--- config.mk ---
export PLATFORM = ihp-sg13g2
export DESIGN_NAME = data_memory_ctrl
export DESIGN_NICKNAME = d
export VERILOG_FILES = /design/src/rtl/data_memory_ctrl.sv
export SDC_FILE = /design/constraint.sdc
export NUM_CORES = 2
export LEC_CHECK = 0
export ABC_AREA = 1
export BUFFER_PORTS_ARGS = -buffer_cell sg13g2_buf_2
export CORE_MARGIN = 20
export CORE_UTILIZATION = 65
export CTS_CLUSTER_SIZE = 7
export DETAILED_ROUTE_END_ITERATION = 10
export GPL_TIMING_DRIVEN = 0
export PLACE_DENSITY_LB_ADDON = 0.1
export RECOVER_POWER = 100
export SETUP_SLACK_MARGIN = 0.3
export SLEW_MARGIN = 0
export SYNTH_ARGS = -nofsm -noshare
export SYNTH_HDL_FRONTEND = slang
export SYNTH_SLANG_ARGS = --single-unit
--- constraint.sdc ---
create_clock -name CC_DATAMEMORY_CLOCK_50 -period 3.8 [get_ports CC_DATAMEMORY_CLOCK_50]
set_input_delay 0.38 -clock CC_DATAMEMORY_CLOCK_50 [delete_from_list [all_inputs] [get_ports CC_DATAMEMORY_CLOCK_50]]
set_output_delay 0.38 -clock CC_DATAMEMORY_CLOCK_50 [all_outputs]
set_load 0.03 [all_outputs]
--- src/rtl/data_memory_ctrl.sv ---
// Data memory controller: 3-state IDLE/ACCESS/DONE load/store engine in front of a word-addressed RAM.
// Optional macro DATA_MEMORY_CTRL_ALIGN_CHECK_EN flags misaligned addresses as errors.
module data_memory_ctrl #(
    parameter int DATAWIDTH_BUS = 32,
    parameter int DEPTH_LOG2    = 6
) (
    input  logic                     CC_DATAMEMORY_CLOCK_50,
    input  logic                     CC_DATAMEMORY_RESET_InHigh,
    input  logic                     CC_DataMemory_Read_In,
    input  logic                     CC_DataMemory_Write_In,
    input  logic [DATAWIDTH_BUS-1:0] CC_DataMemory_Address_In,
    input  logic [DATAWIDTH_BUS-1:0] CC_DataMemory_Data_Bus_In,
    output logic [DATAWIDTH_BUS-1:0] CC_DataMemory_Data_Bus_Out,
    output logic                     CC_DataMemory_Selector_Out,
    output logic                     CC_DataMemory_Busy_Out,
    output logic                     CC_DataMemory_Done_Out,
    output logic                     CC_DataMemory_Error_Out
);
    localparam int DEPTH = 1 << DEPTH_LOG2;

    typedef enum logic [1:0] {IDLE, ACCESS, DONE} state_t;

    logic                     clk;
    logic                     srst;
    logic                     rd_req;
    logic                     wr_req;
    logic                     misaligned;
    logic                     mem_we;
    logic                     unused_addr_bits;

    state_t                   state_reg;
    logic [DEPTH_LOG2-1:0]    index_reg;
    logic [DATAWIDTH_BUS-1:0] wdata_reg;
    logic                     load_reg;
    logic                     store_reg;
    logic                     fault_reg;
    logic [DATAWIDTH_BUS-1:0] rdata_reg;
    logic                     sel_reg;
    logic                     busy_reg;
    logic                     done_reg;
    logic                     error_reg;

    logic [DATAWIDTH_BUS-1:0] mem [0:DEPTH-1];

    assign clk    = CC_DATAMEMORY_CLOCK_50;
    assign srst   = CC_DATAMEMORY_RESET_InHigh;
    assign rd_req = CC_DataMemory_Read_In;
    assign wr_req = CC_DataMemory_Write_In;

`ifdef DATA_MEMORY_CTRL_ALIGN_CHECK_EN
    assign misaligned = |CC_DataMemory_Address_In[1:0];
`else
    assign misaligned = 1'b0;
`endif

    // Upper address bits fold onto the RAM (wrap), and the byte offset is dropped.
    assign unused_addr_bits = ^{CC_DataMemory_Address_In[DATAWIDTH_BUS-1:DEPTH_LOG2+2],
                                CC_DataMemory_Address_In[1:0]};

    // Write commits on the edge leaving ACCESS; a reset on that edge aborts it.
    assign mem_we = (state_reg == ACCESS) && store_reg && !srst;

    always_ff @(posedge clk) begin
        if (mem_we) begin
            mem[index_reg] <= wdata_reg;
        end
    end

    always_ff @(posedge clk) begin
        if (srst) begin
            state_reg <= IDLE;
            index_reg <= '0;
            wdata_reg <= '0;
            load_reg  <= 1'b0;
            store_reg <= 1'b0;
            fault_reg <= 1'b0;
            rdata_reg <= '0;
            sel_reg   <= 1'b0;
            busy_reg  <= 1'b0;
            done_reg  <= 1'b0;
            error_reg <= 1'b0;
        end else begin
            case (state_reg)
                IDLE: begin
                    sel_reg   <= 1'b0;
                    done_reg  <= 1'b0;
                    error_reg <= 1'b0;
                    if (rd_req || wr_req) begin
                        state_reg <= ACCESS;
                        busy_reg  <= 1'b1;
                        index_reg <= CC_DataMemory_Address_In[DEPTH_LOG2+1:2];
                        wdata_reg <= CC_DataMemory_Data_Bus_In;
                        load_reg  <= rd_req && !wr_req && !misaligned;
                        store_reg <= wr_req && !rd_req && !misaligned;
                        fault_reg <= (rd_req && wr_req) || misaligned;
                    end
                end
                ACCESS: begin
                    state_reg <= DONE;
                    done_reg  <= 1'b1;
                    error_reg <= fault_reg;
                    sel_reg   <= load_reg;
                    if (load_reg) begin
                        rdata_reg <= mem[index_reg];
                    end
                end
                DONE: begin
                    state_reg <= IDLE;
                    busy_reg  <= 1'b0;
                    done_reg  <= 1'b0;
                    error_reg <= 1'b0;
                    sel_reg   <= 1'b0;
                end
                default: begin
                    state_reg <= IDLE;
                    busy_reg  <= 1'b0;
                    done_reg  <= 1'b0;
                    error_reg <= 1'b0;
                    sel_reg   <= 1'b0;
                end
            endcase
        end
    end

    assign CC_DataMemory_Data_Bus_Out = rdata_reg;
    assign CC_DataMemory_Selector_Out = sel_reg;
    assign CC_DataMemory_Busy_Out     = busy_reg;
    assign CC_DataMemory_Done_Out     = done_reg;
    assign CC_DataMemory_Error_Out    = error_reg;

endmodule

==> flow_summary.ini <==
[place]
dp_hpwl_um = 678200
placed_cells = 14908
io_buffers = 74
place.gp.congestion = 0.6944

[yosys]
syn_inst = 11718
synth_top_area_cell = dfrbpq_1
avgSynthCellArea_um2 = 16.35
syn-cell-area_um2 = 191600
synthTopCellsByArea = dfrbpq_1, nand2_1, o21ai_1
ys_types = 28
ys_warn_count = 1
ys_seq_area_share_pct = 54.40
synth.top_cell.area_share_pct = 54.40
synth_seq_cells = 2127

[clock_tree]
cts_num_sinks = 2127
cts_buffers = 385
cts_tree = done
clockBufferDepth = 4
cts_root_buffer = buf_16
cts.clk_slew.worst_paths_ps = 30
clk_latency_ps = 460
h-tree-depth = 6

[critical_path]
reg2reg_depth = 16
setup.worst_path.start_class = flop
cp_max_fo = 8
crit_type = flop to flop
arrival_ps = 4200
cp.required_ps = 4130
worstSetupEndpointType = flop

[floorplanning]
dieWidth_um = 582.9
tapCellCount = 0
die_area_um2 = 339700
io_pins = 104
fp.coreArea_um2 = 291100
rows = 142
die_y_um = 582.9
start_util_pct = 65.79

[finish]
multi_input_area_um2 = 65590
fin_nets = 15365
fin_util_pct = 78.18
fill_cells = 12030
final_common_cell = nand2_1
final_cell_mix = nand2_1, o21ai_1, dfrbpq_1, tiehi, buf_1
syn2layout_area_growth_pct = 18.83
drive_above_1_share_pct = 6.701
largest_register_ffs = 2048
regArea_um2 = 104200
stdcell_count = 15392

[global_route]
use_metal4_pct = 17.61
grtUsagemetal2_pct = 55.56
metal3_usage_pct = 48.19
antenna_found_initial = 29
grt_pass1_vias = 95972
busiest_layer = Metal2
grt_max_degree = 17
grtUsageTotal_pct = 31.65
grt_pass1_wl_um = 1093000
grt_overflow_total = 0

[power_and_ir_drop]
ir_worst_vdd_mv = 9.608
powerDensity_nw_per_um2 = 258.5
power_uw = 58840
p_leak_uw = 5.516

[timing]
final.period_utilization_pct = 102.0
max_freq_ghz = 0.2581
setup_ws_ps = -75.07
hold_violations = 0
finalSetupViolCount = 2
rsz0062_at_grt = false
slew_viol_final = 0
slew-limit-headroom_pct = 53.46
min_period_ps = 3875
worst_pin_slew_ps = 1167
drv_fanout = 16
fin_worst_skew_ps = 13.20

[drt]
vias_per_cell = 7.194
finalWirelength_um = 864600
drcViolationCount = 1
drt_iter0_markers = 18294
postRouteAntennaNets = 0
vias = 110727
drt-pass1-iter-count = 9
wl_per_cell_um = 56.17

[outcome]
violations = design-rule violations, max-fanout violations, negative setup slack
outcome = finished, violations left

[worst_hold_path]
min_path_type = primary input to flop
hold_depth = 3

[flow_run]
cap_violations = 0
[cell usage after synthesis (all sizes together)]
cell,count
nand2,4543
nor3,42
nand3,447
nor2,508
a21o,5
dfrbpq,2127
and2,4
nor2b,47
nand3b,2
tiehi,1
and3,2
buf,1042
inv,370
a22oi,57
o21ai,2415
a21oi,106
[repair_timing]
action                     4_1_cts  5_1_grt
setup buffers                    0        0
hold buffers                     2        0
setup endpoints to repair       32       13
pin swaps                        0        1
resized for setup               52       13
hold endpoints to repair         6        0
[logic make-up after synthesis]
| family | after synthesis | synth area share [%] |
|---|---|---|
| AND/OR/NAND/NOR | 5595 | 22.03 |
| AO/OA/AOI/OAI | 2583 | 12.35 |
| flip-flops | 2127 | 54.40 |
| buffers and inverters | 1412 | 11.22 |
| other | 1 | 0.003789 |
[area by class of cell]
| type | instances | area share, % |
|---|---|---|
| plain buffers | 1042 | 6.041 |
| clock buffers | 401 | 7.991 |
| clock inverters | 1 | 0.002391 |
| multi-input cells | 8178 | 28.82 |
| flip-flops and latches | 2127 | 45.78 |
| tie cells | 2127 | 6.782 |
| repair buffers | 1066 | 3.499 |
| diodes | 80 | 0.1913 |
| inverters | 370 | 0.8960 |
[per-stage QoR]
stage          setup slack [ps]  instance area (um2)  setup TNS (ps)  hold WS (ps)
6_report                 -75.07               227600          -96.72         141.6
5_1_grt                   152.2               227300               0         10.28
4_1_cts                   303.0               233200               0         5.871
3_5_place_dp             -895.7               214900          -16650         279.2
3_3_place_gp               1184               207700               0         275.8
2_1_floorplan              2422               207000               0         259.7
[worst max-delay path: stages, from the launching register on]
cell and delay (ps):
dfrbpq_1 200, buf_16 90, buf_1 130, nor2_1 140, buf_8 150, buf_8 130, buf_1 460, buf_1 400
buf_1 790, nand3_1 290, nand2_1 100, nor2_1 60, nand2_1 80, nand2_1 250, nand2_1 200, nor3_2 150
a21oi_1 90
[layer usage]
metal / routed length [um] / up-vias / part of all wire (%)
Metal5: 70530 / - / 8.2
Metal4: 192900 / 3107 / 22
Metal3: 343100 / 13120 / 40
Metal2: 258100 / 49850 / 30
Metal1: - / 44650 / -
[worst paths after layout]
kind                                                    start                                          end  slack (ps)
worst max-delay path                index_reg[1]$_SDFFE_PP0P_  CC_DataMemory_Data_Bus_Out[11]$_SDFFE_PP0P_         -80
worst max register to register      index_reg[1]$_SDFFE_PP0P_  CC_DataMemory_Data_Bus_Out[11]$_SDFFE_PP0P_         -80
worst min register to register           mem[45][5]$_DFFE_PP_                         mem[45][5]$_DFFE_PP_         290
worst min-delay path            CC_DataMemory_Data_Bus_In[21]                   wdata_reg[21]$_SDFFE_PP0P_         140
[where the power goes]
part / switching (uW) / internal, uW / total, uW
Combinational: 4270 / 846 / 5120
Sequential: 72.2 / 30600 / 30700
Clock: 7720 / 15300 / 23100
Total: 12100 / 46800 / 58800
(Power assumes the default switching activity.)
